===== src/rtl/dmem_arbiter.sv =====
// Two-requester arbiter for the single-port data memory: round-robin with a port-1 burst lock.
// Build option DMEM_ARB_FIXED_PRIO_EN: port 0 always wins contention and the lock logic is not built.

module dmem_arbiter #(
    parameter int unsigned ADDR_W    = 12,
    parameter int unsigned DATA_W    = 32,
    parameter int unsigned MAX_BURST = 8
) (
    input  logic              clock,
    input  logic              reset,
    input  logic              req0,
    input  logic              req1,
    input  logic              we0,
    input  logic              we1,
    input  logic [ADDR_W-1:0] addr0,
    input  logic [ADDR_W-1:0] addr1,
    input  logic [DATA_W-1:0] wdata0,
    input  logic [DATA_W-1:0] wdata1,
    input  logic              lock1,
    output logic              wait0,
    output logic              wait1,
    output logic [DATA_W-1:0] rdata0,
    output logic [DATA_W-1:0] rdata1,
    output logic              rvalid0,
    output logic              rvalid1,
    output logic [ADDR_W-1:0] mem_addr,
    output logic [DATA_W-1:0] mem_wdata,
    output logic              mem_wren,
    input  logic [DATA_W-1:0] mem_rdata
);

    logic              w_gnt0;
    logic              w_gnt1;
    logic              w_any;
    logic [ADDR_W-1:0] w_sel_addr;
    logic [DATA_W-1:0] w_sel_wdata;
    logic              w_sel_we;

    logic [ADDR_W-1:0] r_addr_hold;
    logic [DATA_W-1:0] r_wdata_hold;
    logic              r_pend_vld;
    logic              r_pend_port;
    logic [DATA_W-1:0] r_rdata0;
    logic [DATA_W-1:0] r_rdata1;

`ifdef DMEM_ARB_FIXED_PRIO_EN
    logic w_unused_lock;
    assign w_unused_lock = lock1;

    // Port 0 wins every contended cycle; nothing is grant-history dependent.
    always_comb begin
        w_gnt0 = 1'b0;
        w_gnt1 = 1'b0;
        if (reset) begin
            w_gnt0 = req0;
            w_gnt1 = req1 && !req0;
        end
    end
`else
    localparam int unsigned CNT_W = $clog2(MAX_BURST + 1);
    localparam logic [CNT_W-1:0] BURST_MAX = CNT_W'(MAX_BURST);

    logic             r_last1;
    logic             r_prev1;
    logic [CNT_W-1:0] r_burst_cnt;
    logic             w_lock_hold;

    // Lock only engages once port 1 actually held the grant in the previous cycle.
    assign w_lock_hold = r_prev1 && lock1 && (r_burst_cnt < BURST_MAX);

    always_comb begin
        w_gnt0 = 1'b0;
        w_gnt1 = 1'b0;
        if (reset) begin
            if (req0 && req1) begin
                if (w_lock_hold) begin
                    w_gnt1 = 1'b1;
                end else if (r_last1) begin
                    w_gnt0 = 1'b1;
                end else begin
                    w_gnt1 = 1'b1;
                end
            end else begin
                w_gnt0 = req0;
                w_gnt1 = req1;
            end
        end
    end

    always_ff @(posedge clock or negedge reset) begin
        if (!reset) begin
            r_last1     <= 1'b1;
            r_prev1     <= 1'b0;
            r_burst_cnt <= '0;
        end else begin
            r_prev1 <= w_gnt1;
            if (w_any) begin
                r_last1 <= w_gnt1;
            end
            if (w_gnt0 || !lock1) begin
                r_burst_cnt <= '0;
            end else if (w_gnt1 && (r_burst_cnt < BURST_MAX)) begin
                r_burst_cnt <= r_burst_cnt + CNT_W'(1);
            end
        end
    end
`endif

    assign w_any       = w_gnt0 || w_gnt1;
    assign w_sel_addr  = w_gnt1 ? addr1  : addr0;
    assign w_sel_wdata = w_gnt1 ? wdata1 : wdata0;
    assign w_sel_we    = w_gnt1 ? we1    : we0;

    assign wait0     = !w_gnt0;
    assign wait1     = !w_gnt1;
    assign mem_wren  = w_any && w_sel_we;
    assign mem_addr  = w_any ? w_sel_addr  : r_addr_hold;
    assign mem_wdata = w_any ? w_sel_wdata : r_wdata_hold;

    // Read return: one pending slot, data passes straight through from memory.
    assign rvalid0 = r_pend_vld && !r_pend_port;
    assign rvalid1 = r_pend_vld &&  r_pend_port;
    assign rdata0  = rvalid0 ? mem_rdata : r_rdata0;
    assign rdata1  = rvalid1 ? mem_rdata : r_rdata1;

    always_ff @(posedge clock or negedge reset) begin
        if (!reset) begin
            r_addr_hold  <= '0;
            r_wdata_hold <= '0;
            r_pend_vld   <= 1'b0;
            r_pend_port  <= 1'b0;
            r_rdata0     <= '0;
            r_rdata1     <= '0;
        end else begin
            if (w_any) begin
                r_addr_hold  <= w_sel_addr;
                r_wdata_hold <= w_sel_wdata;
            end
            r_pend_vld  <= w_any && !w_sel_we;
            r_pend_port <= w_gnt1;
            if (rvalid0) begin
                r_rdata0 <= mem_rdata;
            end
            if (rvalid1) begin
                r_rdata1 <= mem_rdata;
            end
        end
    end

endmodule


===== config.mk =====
export PLATFORM = ihp-sg13g2
export DESIGN_NAME = dmem_arbiter
export DESIGN_NICKNAME = d
export VERILOG_FILES = /design/src/rtl/dmem_arbiter.sv
export SDC_FILE = /design/constraint.sdc
export NUM_CORES = 1
export LEC_CHECK = 0
export BUFFER_PORTS_ARGS = -buffer_cell sg13g2_buf_2
export CORE_AREA = 18 18 161 164
export CTS_CLUSTER_SIZE = 6
export DETAILED_ROUTE_END_ITERATION = 7
export DIE_AREA = 0 0 179 182
export PLACE_DENSITY = 0.77
export SLEW_MARGIN = 15
export SYNTH_ARGS = -nofsm -noshare
export SYNTH_HDL_FRONTEND = slang
export SYNTH_SLANG_ARGS = --single-unit

===== constraint.sdc =====
create_clock -name clock -period 0.98 [get_ports clock]
set_input_delay 0.098 -clock clock [delete_from_list [all_inputs] [get_ports clock]]
set_output_delay 0.098 -clock clock [all_outputs]
set_load 0.01 [all_outputs]

Word-level counts from Yosys, hierarchy flattened --
Cells that the tools add are included.
Storage, ports and cells: bits in registers 115, input port bits 127, output and inout bits 113, logic and storage cells 43
Cells by class: add/sub/neg operators 1, $lt $le $gt $ge 1, mux-type cells 17, reductions and logical operators 16
Operator list (number):
- 32-bit 2-to-1 mux | 4
- 12-bit 2-to-1 mux | 2
- 1-bit 2-to-1 mux | 9
- 1-bit logical AND | 8
- 4-bit 2-to-1 mux | 2
- 1-bit logical NOT | 5
- 4-bit by 1-bit adder with 4-bit output (second input constant) | 1
- 4-bit < comparator (second input constant) | 1
- 1-bit logical OR | 2
- 2-bit nonzero test | 1

Depth between registers and ports, before layout --
Gate-level depths: netlist of the first run.
depth after elaboration 8, gate-level depth with buffers 8, gate-level depth less buffers 5

Worst setup path before layout of the first run --
No wires, ideal clock.
path type register to register, start reg r_burst_cnt[3], end reg r_wdata_hold[0], setup time 0.146 ns, arrival 0.830 ns, required time 0.834 ns, setup slack 0.004 ns, cell stages (with the launch flop) 9, path buffers 3, period minus slack after synthesis 0.976 ns, path through dfrbpq_1 -> nand3b_1 -> a21o_1 -> buf_4 -> inv_4 -> buf_8 -> buf_8 -> a22oi_1 -> o21ai_1
On the way: longest elaborated chain between the ends 7, elaborated cells between the ends (all ways) 11, classes of those cells order compare (1); mux (8); reduce/logical (2)
Ends and longest elaborated chain:
- start, declared | RTL line 65 | logic [CNT_W-1:0] r_burst_cnt;
- start signal, assigned | RTL line 103 | r_burst_cnt <= r_burst_cnt + CNT_W'(1);
- 4-bit < comparator (*) | RTL line 69 | assign w_lock_hold = r_prev1 && lock1 && (r_burst_cnt < BURST_MAX);
- 1-bit logical AND (*) | RTL line 69
- 1-bit 2-to-1 mux | RTL line 76 | if (w_lock_hold) begin
- 1-bit 2-to-1 mux | RTL line 75 | if (req0 && req1) begin
- 1-bit 2-to-1 mux | RTL line 74 | if (reset) begin
- 32-bit 2-to-1 mux / 1-bit logical OR (equally long branches) | RTL line 111, 109
- 32-bit 2-to-1 mux (*)
- via mem_wdata[0] | RTL line 27 | output logic [DATA_W-1:0] mem_wdata,
- end signal, assigned | RTL line 137 | r_wdata_hold <= w_sel_wdata;
- end, declared | RTL line 40 | logic [DATA_W-1:0] r_wdata_hold;
The timed path passes the listed nets; every way through them passes the cells marked *. A chain may end at the register's enable or synchronous reset.

Worst setup path in the final report of the first run --
start reg r_last1, end reg r_wdata_hold[0]
On the way: longest elaborated chain between the ends 6, elaborated cells between the ends (all ways) 11, classes of those cells mux (10); reduce/logical (1)
Ends and longest elaborated chain:
- start, declared | RTL line 63 | logic r_last1;
- start signal, assigned | RTL line 98 | r_last1 <= w_gnt1;
- 1-bit 2-to-1 mux | RTL line 78 | end else if (r_last1) begin
- 1-bit 2-to-1 mux | RTL line 76
- 1-bit 2-to-1 mux | RTL line 75
- 1-bit 2-to-1 mux | RTL line 74
- 32-bit 2-to-1 mux / 1-bit logical OR (equally long branches) | RTL line 111, 109
- 32-bit 2-to-1 mux (*)
Every way passes the cells marked *; elsewhere a longest branch is shown, timed or not.

==> metrics.md, run 1 <==
| Metric | Value |
|---|---|
| Register Area | `5634 um^2` |
| Yosys Warn Count | `1` |
| Max-fanout violation count | `1` |
| Area delta synth->final | `90.73%` |
| Vias/cell | `6.032` |
| #FFs+latches synth | `115` |
| Critical Path AT | `1860 ps` |
| Worst slew pin tran | `271.1 ps` |
| Rel. slew slack | `0.8919` |
| Mapped Cells | `373` |
| Port Buffer Count | `239` |
| Reg2reg path depth | `13` |
| Top_reg_cell synth | `dfrbpq_1` |
| Design Power | `18.20 mW` |
| R2r setup slk | `-630 ps` |
| Fillers | `608` |
| Worst setup EP type | `register` |
| Combinational fraction of design power | `0.193` |
| Synthesized area per cell | `23.10 um^2` |
| Iteration-0 DRC Markers | `499` |
| Share of post-route cells with drive strength above 1 | `0.4342` |
| Die W | `179 um` |
| Crit path time final | `1614 ps` |
| Root Driver | `buf_8` |
| Drt drc | `0` |
| Worst path slowest cell | `a21o_2` |
| Final period utilization | `1.647` |
| Initial Util | `0.4207` |
| IO Count | `240` |
| Top cell family by delay on the critical path | `buffers and inverters` |
| MaxCap Viol Count | `0` |
| Final hold violations | `0` |
| Sw power | `3.898 mW` |
| Synth area leader | `dfrbpq_1` |
| CTS clk-pin slew, worst paths | `30 ps` |
| Power Internal | `14.30 mW` |
| RePlAce Congestion | `0.6028` |
| DRT Pass-1 Iters | `5` |
| Core ar. | `20,480 um^2` |
| Critical path startpoint | `r_last1$_DFFE_PN1P_` |
| Final setup vio count | `214` |
| Crit. path cell count | `13` |
| Post-synthesis sequential area ratio | `0.6541` |
| First-pass GRT wire length | `44.46 mm` |
| Clock share of power | `0.381` |
| Dpl hpwl | `18.16 mm` |
| Max Clk Rate | `619.7 MHz` |
| Multi-input logic area | `2781 um^2` |
| WP buf/inv | `9` |
| Syn Std Cell Area | `8615 um^2` |
| Average routed wire per standard cell | `36.10 um` |
| WL final | `33.75 mm` |
| Hold Crit Class | `input port to register` |
| Vias in the first global route | `5,537` |
| Max FO, Critical Path | `7` |
| Slowest stage delay, CP | `200 ps` |
| Tapcells | `0` |
| Worst Setup Slack, final | `-633.6 ps` |
| Largest net degree at the start of global routing | `17` |
| Synth top area cells | `dfrbpq_1 (65%), mux2_1 (14%), a22oi_1 (5.5%)` |
| GR Overflow Total | `0` |
| Nets | `1,051` |
| Die area | `32,580 um^2` |
| CP Capture Point | `r_wdata_hold[0]$_DFF_PN0_` |
| CP Cell Sequence | `nor2b_1 > a21o_2 > buf_1 > buf_8 > nand2_2 > o21ai_1 > buf_1 > buf_1 > buf_1 > buf_1 > buf_1 > buf_1 > buf_1` |
| RSZ-0062 raised after global routing | `yes` |
| RR Endpoint | `r_wdata_hold[0]$_DFF_PN0_` |
| CP Launch Type | `register` |
| Status | `finished, violations left` |
| CTS tree | `built` |
| Worst hold slack | `24.37 ps` |
| Number of core rows | `38` |
| Pwr dens | `1108 nW/um^2` |
| Total Routing Usage GR | `0.1240` |
| Clk buf depth | `3` |
| N_diodes | `0` |
| Top-count cell post-synth | `dfrbpq_1` |
| Post-synth top cells | `dfrbpq_1 (115), mux2_1 (65), nand2_1 (48), o21ai_1 (48), a22oi_1 (44)` |
| Clock Latency Late Sink | `360 ps` |
| Reg-to-reg startpoint | `r_last1$_DFFE_PN1P_` |
| TritonCTS sink count | `115` |
| Setup Crit Path Kind | `register to register` |
| Leakage power | `482.2 nW` |
| Sw Ratio | `0.2142` |
| Fin Clk Skew | `6.489 ps` |
| Antenna violations before repair | `0` |
| CP most frequent cell | `buf_1` |
| Top-area cell type share of the netlist area | `0.6541` |
| Die height | `182 um` |
| Crit path required time | `1220 ps` |
| Inserted Clock Buffers | `49` |
| Antenna-violating nets left | `0` |
| Post-Synthesis Net Count | `500` |
| VDD IR max | `0.01766 V` |
| Count of pins over their slew limit | `0` |
| DR vias | `5,640` |
| Failing checks | `fanout limit, setup timing` |
| Synth unique cells | `22` |
| Flop pwr share | `0.426` |
| H-tree levels | `5` |
layout make-up:
cell class              count  area share
clock buffers              49     0.09154
clock inverters            13    0.004307
flip-flops and latches    115      0.3429
repair buffers            528      0.3889
inverters                   5    0.003092
multi-input cells         225      0.1693
state kept, by name (all words and copies together), names as in the netlist:
name          cells
r_pend_vld        1
r_wdata_hold     32
r_pend_port       1
r_burst_cnt       4
r_rdata0         32
r_last1           1
r_addr_hold      12
r_rdata1         32
stage by stage:
| stage | cells | utilization | setup slack (ps) | instance area (um^2) | setup TNS [ps] |
|---|---|---|---|---|---|
| floorplan | 373 | - | 3.877 | 8615 | 0 |
| global placement | 674 | 0.5615 | -91.70 | 11500 | -3044 |
| detailed placement | 674 | 0.5615 | -159.9 | 11500 | -6004 |
| CTS | 904 | 0.7656 | -445.0 | 15680 | -46750 |
| global route | 935 | 0.8024 | -671.2 | 16430 | -70020 |
| finish | 935 | 0.8024 | -633.6 | 16430 | -57900 |
placed cells by master, fill, tap and decap left out, types with 2 or more instances in the layout:
cell type | Yosys | layout
buf_1 | 14 | 119
mux2_1 | 65 | 62
a21oi_1 | 4 | 3
nor2b_1 | 3 | 3
nand2_2 | 0 | 31
buf_8 | 4 | 61
mux2_2 | 0 | 3
or3_1 | 3 | 3
dfrbpq_1 | 115 | 115
buf_2 | 8 | 266
buf_16 | 0 | 36
inv_4 | 1 | 2
a22oi_1 | 44 | 44
dlygate4sd3_1 | 0 | 92
o21ai_1 | 48 | 48
buf_4 | 2 | 3
inv_1 | 4 | 15
nand2_1 | 48 | 17
metal layers:
metal | part of all wire | vias to the layer above | wire length [um] | track usage
Metal3 | 0.37 | 350 | 12480 | 0.1623
Metal4 | 0.094 | 2 | 3157 | 0.01570
Metal5 | 0 | - | 0 | 0
Metal2 | 0.54 | 2732 | 18110 | 0.3371
Metal1 | - | 2556 | - | -
power by group through the flow:
stage,sequential [mW],clock (mW),combinational (mW)
finish,7.76,6.94,3.51
global route,7.80,7.20,3.73
CTS,7.71,6.81,2.95
detailed placement,7.75,0,2.35
global placement,7.72,0,2.30
floorplan,7.68,0,1.03
worst min-delay path by stage:
stage,startpoint,to,slack [ps],cells past startpoint
6_report,wdata0[15],r_wdata_hold[15]$_DFF_PN0_,20,4
2_1_floorplan,reset,r_addr_hold[0]$_DFF_PN0_,200,0
3_5_place_dp,wdata0[4],r_wdata_hold[4]$_DFF_PN0_,290,3
5_1_grt,wdata0[15],r_wdata_hold[15]$_DFF_PN0_,30,4
4_1_cts,we1,r_pend_vld$_DFF_PN0_,-3,4
3_3_place_gp,wdata0[12],r_wdata_hold[12]$_DFF_PN0_,290,3
worst min-delay path, stage by stage:
cell and delay (ps):
buf_2 60, nand2_2 30, o21ai_1 80, buf_1 80
logic make-up after synthesis:
family | after synthesis | synth area share
compound gates | 99 | 0.1148
buf+inv | 33 | 0.03834
flops | 115 | 0.6541
mux | 65 | 0.1369
simple gates | 61 | 0.05582
repair_timing:
action	4_1_cts	5_1_grt
hold endpoints to repair	68	1
pin swaps	9	49
resized for setup	57	84
hold buffers	91	1
setup buffers	78	77
endpoints found under the setup margin	152	218
(Power assumes the default switching activity.)
==> run 2: changes to the inputs <==
- CORE_AREA: 18 18 161 164 -> 18 18 183 145
- DIE_AREA: 0 0 179 182 -> 0 0 201 163
==> run 2 against run 1 <==
Effect of this change: the run still ends with fanout limit, setup timing unresolved; clock power is 2% lower; cell count is 3.0% higher; sequential power hardly changed; die area is 0.57% higher; global-route usage is 0.94 points lower; wire length is 6.6% lower; sequential share of layout area is 0.37 points lower; register-to-register slack worse by 20 ps; combinational power is 3% lower; cell area is 1.1% higher; worst setup slack worse by 17 ps; critical path type unchanged; critical endpoint is now r_addr_hold[4]$_DFF_PN0_; largest power group unchanged.
==> metrics.md, run 2 (synthesis gave the netlist of run 1 again) <==
| Metric | Value |
|---|---|
| First-pass GRT wire length | `42.15 mm` |
| DR vias | `5,696` |
| Final setup vio count | `165` |
| GR Overflow Total | `0` |
| Die height | `163 um` |
| Metal3 wire length | `11.68 mm` |
| N_diodes | `0` |
| Average routed wire per standard cell | `32.75 um` |
| Root Driver | `buf_8` |
| Most common cell after layout, fill and taps aside | `buf_2` |
| Wire length on Metal4 | `2.221 mm` |
| Die area | `32,760 um^2` |
| Final period utilization | `1.664` |
| Pre-CTS setup slack | `-152.6 ps` |
| DP Area | `11,460 um^2` |
| Worst Setup Slack, final | `-650.4 ps` |
| Setup Crit Path Kind | `register to register` |
| VDD IR max | `0.01067 V` |
| Pwr dens | `1084 nW/um^2` |
| Sum of negative setup slack | `-52,860 ps` |
| Core ar. | `20,540 um^2` |
| Largest net degree at the start of global routing | `17` |
| Design Power | `18.00 mW` |
| Failing checks | `fanout limit, setup timing` |
| Worst hold slack | `19.21 ps` |
| Drt drc | `0` |
| Fin Clk Skew | `5.146 ps` |
| Critical Path AT | `1870 ps` |
| Die W | `201 um` |
| Design area | `16,610 um^2` |
| Initial Util | `0.4195` |
| Vias/cell | `5.915` |
| Most frequent cells in the layout | `buf_2 (263), buf_1 (156), dfrbpq_1 (115)` |
| Antenna-violating nets left | `0` |
| Count of pins over their slew limit | `0` |
| Iteration-0 DRC Markers | `316` |
| Number of core rows | `33` |
| Max Clk Rate | `613.3 MHz` |
| Worst setup EP type | `register` |
| Antenna violations before repair | `0` |
| Final hold violations | `0` |
| Max FO, Critical Path | `8` |
| Dpl hpwl | `17.89 mm` |
| Tapcells | `0` |
| Worst slew pin tran | `260.4 ps` |
| Nets | `1,079` |
| MaxCap Viol Count | `0` |
| Placed cells | `669` |
| CTS tree | `built` |
| Max-fanout violation count | `1` |
| CP Launch Type | `register` |
| Crit path time final | `1630 ps` |
| Leakage power | `469.2 nW` |
| Clk buf depth | `3` |
| WL final | `31.54 mm` |
| Fin cells | `963` |
| H-tree levels | `5` |
| Status | `finished, violations left` |
| Clock Latency Late Sink | `360 ps` |
| Final core utilization | `0.8088` |
| Port Buffer Count | `239` |
| RSZ-0062 raised after global routing | `yes` |
| Inserted Clock Buffers | `49` |
| CTS clk-pin slew, worst paths | `30 ps` |
| IO Count | `240` |
| Total Routing Usage GR | `0.1146` |
| WL Metal2 | `17.63 mm` |
| Rel. slew slack | `0.8961` |
| Share of post-route cells with drive strength above 1 | `0.4039` |
| DRT Pass-1 Iters | `4` |
| Fillers | `645` |
| Hold Crit Class | `input port to register` |
| TritonCTS sink count | `115` |
| Crit path required time | `1220 ps` |
| Area delta synth->final | `92.82%` |
| R2r setup slk | `-650 ps` |
| Largest regs | `r_rdata0: 32 flops, r_rdata1: 32 flops, r_wdata_hold: 32 flops` |
| RePlAce Congestion | `0.5866` |
| Vias in the first global route | `5,487` |
==> run 2: routing by layer <==
metal / vias to the layer above / global-route usage / part of all wire
Metal1: 2614 / - / -
Metal5: - / 0 / 0.00025
Metal4: 4 / 0.007559 / 0.070
Metal2: 2772 / 0.3128 / 0.56
Metal3: 306 / 0.1559 / 0.37
==> run 2: timing repair <==
action / in CTS / in global routing
setup endpoints to repair: 140 / 163
cloned: 0 / 0
pin swaps: 39 / 42
hold buffers: 87 / 0
setup buffers: 92 / 100
gates resized for setup: 45 / 77
endpoints found under the hold margin: 94 / 0
==> run 2: path summary, 6_finish.rpt <==
check | start | to | depth (start not counted)
max in group asynchronous | reset | r_wdata_hold[1]$_DFF_PN0_ | 5
hold / removal | wdata0[1] | r_wdata_hold[1]$_DFF_PN0_ | 4
setup reg to reg | r_burst_cnt[3]$_DFFE_PN0P_ | r_addr_hold[4]$_DFF_PN0_ | 14
min in group asynchronous | reset | r_rdata1[17]$_DFF_PN0_ | 2
hold reg to reg | r_rdata0[14]$_DFF_PN0_ | r_rdata0[14]$_DFF_PN0_ | 1
setup / recovery | r_burst_cnt[3]$_DFFE_PN0P_ | r_addr_hold[4]$_DFF_PN0_ | 14
==> run 2: layout make-up <==
cell class	instances	area, um^2	share of cell area
repair buffers	556	6610	0.3979
flip-flops and latches	115	5634	0.3392
multi-input cells	225	2745	0.1653
clock buffers	49	1504	0.09055
clock inverters	13	70.76	0.004260
inverters	5	47.17	0.002840
==> run 2: worst max-delay path, cell delays in order, from the launching register on <==
cell	delay, ps
dfrbpq_1	190
nand3b_1	80
a21o_2	130
buf_2	120
buf_8	90
buf_8	80
nand2_1	60
o21ai_1	140
buf_1	130
buf_2	90
buf_1	70
buf_1	80
buf_1	70
buf_1	80
buf_1	90
==> run 2: report_power, final <==
group | internal, mW | switching, mW
registers | 7.53 | 0.214
logic | 1.89 | 1.53
clock network | 4.87 | 1.96
==> run 3: changes to the inputs <==
- PLACE_DENSITY: 0.77 -> 0.78
==> run 3 against run 2 <==
Effect of this change: the run still ends with fanout limit, setup timing unresolved; core utilization is 2.4 points lower; worst setup slack better by 99 ps; sequential power hardly changed; cell area is 3.0% lower; cell count is 4.4% lower; sequential cell count stayed put; via count is 6.3% lower; highest routed layer is now Metal4.
==> metrics.md, run 3 (synthesis gave the netlist of run 1 again) <==
| Metric | Value |
|---|---|
| RSZ-0062 raised after global routing | `yes` |
| Multi-input logic area | `2740 um^2` |
| Worst setup EP type | `primary output` |
| Most common cell after layout, fill and taps aside | `buf_2` |
| Fillers | `698` |
| Most frequent cells in the layout | `buf_2 (263), buf_1 (124), dfrbpq_1 (114)` |
| WL final | `30.09 mm` |
| Pre-CTS setup slack | `-310.2 ps` |
| Inserted Clock Buffers | `49` |
| Max FO, Critical Path | `8` |
| Fin cells | `921` |
| DRT Pass-1 Iters | `4` |
| Initial Util | `0.4195` |
| Share of post-route cells with drive strength above 1 | `0.4289` |
| Pwr dens | `1109 nW/um^2` |
| Reg2reg path depth | `14` |
| Vias in the first global route | `5,686` |
| Final period utilization | `1.563` |
| Rel. slew slack | `0.8882` |
| Antenna-violating nets left | `0` |
| Placed cells | `684` |
| Clk buf depth | `3` |
| First-pass GRT wire length | `43.82 mm` |
| Nets | `1,037` |
| Port Buffer Count | `239` |
| RePlAce Congestion | `0.5986` |
| Max Clk Rate | `653.0 MHz` |
| Final setup vio count | `174` |
| Critical Path AT | `1430 ps` |
| Largest net degree at the start of global routing | `17` |
| Die area | `32,760 um^2` |
| Drt drc | `0` |
| GR Overflow Total | `0` |
| N_diodes | `0` |
| Crit path required time | `880 ps` |
| Tapcells | `0` |
| Worst slew pin tran | `280.3 ps` |
| Root Driver | `buf_8` |
| IO Count | `240` |
| Iteration-0 DRC Markers | `292` |
| CTS tree | `built` |
| Crit path time final | `1532 ps` |
| CP Capture Point | `mem_addr[3]` |
| Setup Crit Path Kind | `register to primary output` |
| Hold Crit Class | `input port to register` |
| Leakage power | `489.1 nW` |
| Total Routing Usage GR | `0.1191` |
| VDD IR max | `0.01436 V` |
| Fin Clk Skew | `6.337 ps` |
| Vias/cell | `5.797` |
| Die W | `201 um` |
| Largest regs | `r_rdata0: 32 flops, r_rdata1: 32 flops, r_wdata_hold: 32 flops` |
| H-tree levels | `5` |
| Average routed wire per standard cell | `32.67 um` |
| Max-fanout violation count | `1` |
| Area delta synth->final | `87.07%` |
| Count of pins over their slew limit | `0` |
| CTS clk-pin slew, worst paths | `20 ps` |
| Failing checks | `fanout limit, setup timing` |
| Antenna violations before repair | `0` |
| Register Area | `5636 um^2` |
| Final hold violations | `0` |
| Die height | `163 um` |
| Critical path startpoint | `r_last1$_DFFE_PN1P_` |
| R2r setup slk | `-490 ps` |
| Number of core rows | `33` |
| Worst Setup Slack, final | `-551.5 ps` |
| Reg-to-reg startpoint | `r_burst_cnt[3]$_DFFE_PN0P_` |
| Core ar. | `20,540 um^2` |
| Design Power | `17.88 mW` |
| RR Endpoint | `r_addr_hold[6]$_DFF_PN0_` |
| Worst hold slack | `15.64 ps` |
| MaxCap Viol Count | `0` |
| Clock Latency Late Sink | `360 ps` |
| CP Launch Type | `register` |
| DR vias | `5,339` |
| Dpl hpwl | `18.07 mm` |
| TritonCTS sink count | `115` |
| Status | `finished, violations left` |
-- run 3: cell count changes in the layout (fill, tap and decap cells not counted), moves of 3 or more --
cell           delta
buf_4             +3
buf_16            -5
dlygate4sd3_1    -16
buf_1            -32
buf_8             +8
-- run 3: worst min path at each step --
stage | cells after the start | from | slack, ps | endpoint
3_5_place_dp | 3 | wdata0[9] | 290 | r_wdata_hold[9]$_DFF_PN0_
6_report | 4 | wdata0[7] | 20 | r_wdata_hold[7]$_DFF_PN0_
5_1_grt | 4 | wdata0[8] | 7 | r_wdata_hold[8]$_DFF_PN0_
2_1_floorplan | 0 | reset | 200 | r_addr_hold[0]$_DFF_PN0_
3_3_place_gp | 3 | wdata0[21] | 290 | r_wdata_hold[21]$_DFF_PN0_
4_1_cts | 3 | addr1[8] | 7 | r_addr_hold[8]$_DFF_PN0_
-- run 3: per-layer routing --
layer | wire length, um | global-route usage | part of all wire | up-vias
Metal5 | 0 | 0 | 0 | -
Metal4 | 1904 | 0.01809 | 0.063 | 0
Metal3 | 10930 | 0.1580 | 0.36 | 226
Metal2 | 17260 | 0.3198 | 0.57 | 2574
Metal1 | - | - | - | 2539
-- run 3: worst max-delay path: stages (launching register included) --
cell and delay, ps:
dfrbpq_1 180, nor2b_1 80, a21o_1 150, buf_8 100, buf_8 80, buf_16 70, buf_16 70, nand2_2 50
o21ai_1 160, buf_2 140
-- run 3: where the power goes --
| group | total, mW | switching (mW) | internal, mW |
|---|---|---|---|
| registers | 7.75 | 0.214 | 7.53 |
| clock network | 6.82 | 1.95 | 4.87 |
| logic | 3.32 | 1.48 | 1.84 |
-- run 3: repair_timing --
item	4_1_cts	5_1_grt
resized for setup	53	77
pin swaps	48	30
hold buffers	71	0
endpoints found under the hold margin	84	0
endpoints found under the setup margin	142	163
setup buffers	142	76
-- run 3: cell type report --
cell class              count  share of cell area
repair buffers            514              0.3799
flip-flops and latches    115              0.3497
multi-input cells         225              0.1700
clock buffers              49             0.09333
clock inverters            13            0.004391
inverters                   5            0.002702
-- run 3: per-stage QoR --
stage / utilization / setup TNS [ps] / cell area (um^2)
2_1_floorplan: - / 0 / 8615
3_3_place_gp: 0.5616 / -4346 / 11530
3_5_place_dp: 0.5620 / -7747 / 11540
4_1_cts: 0.7681 / -47370 / 15770
5_1_grt: 0.7847 / -62730 / 16120
6_report: 0.7847 / -51000 / 16120
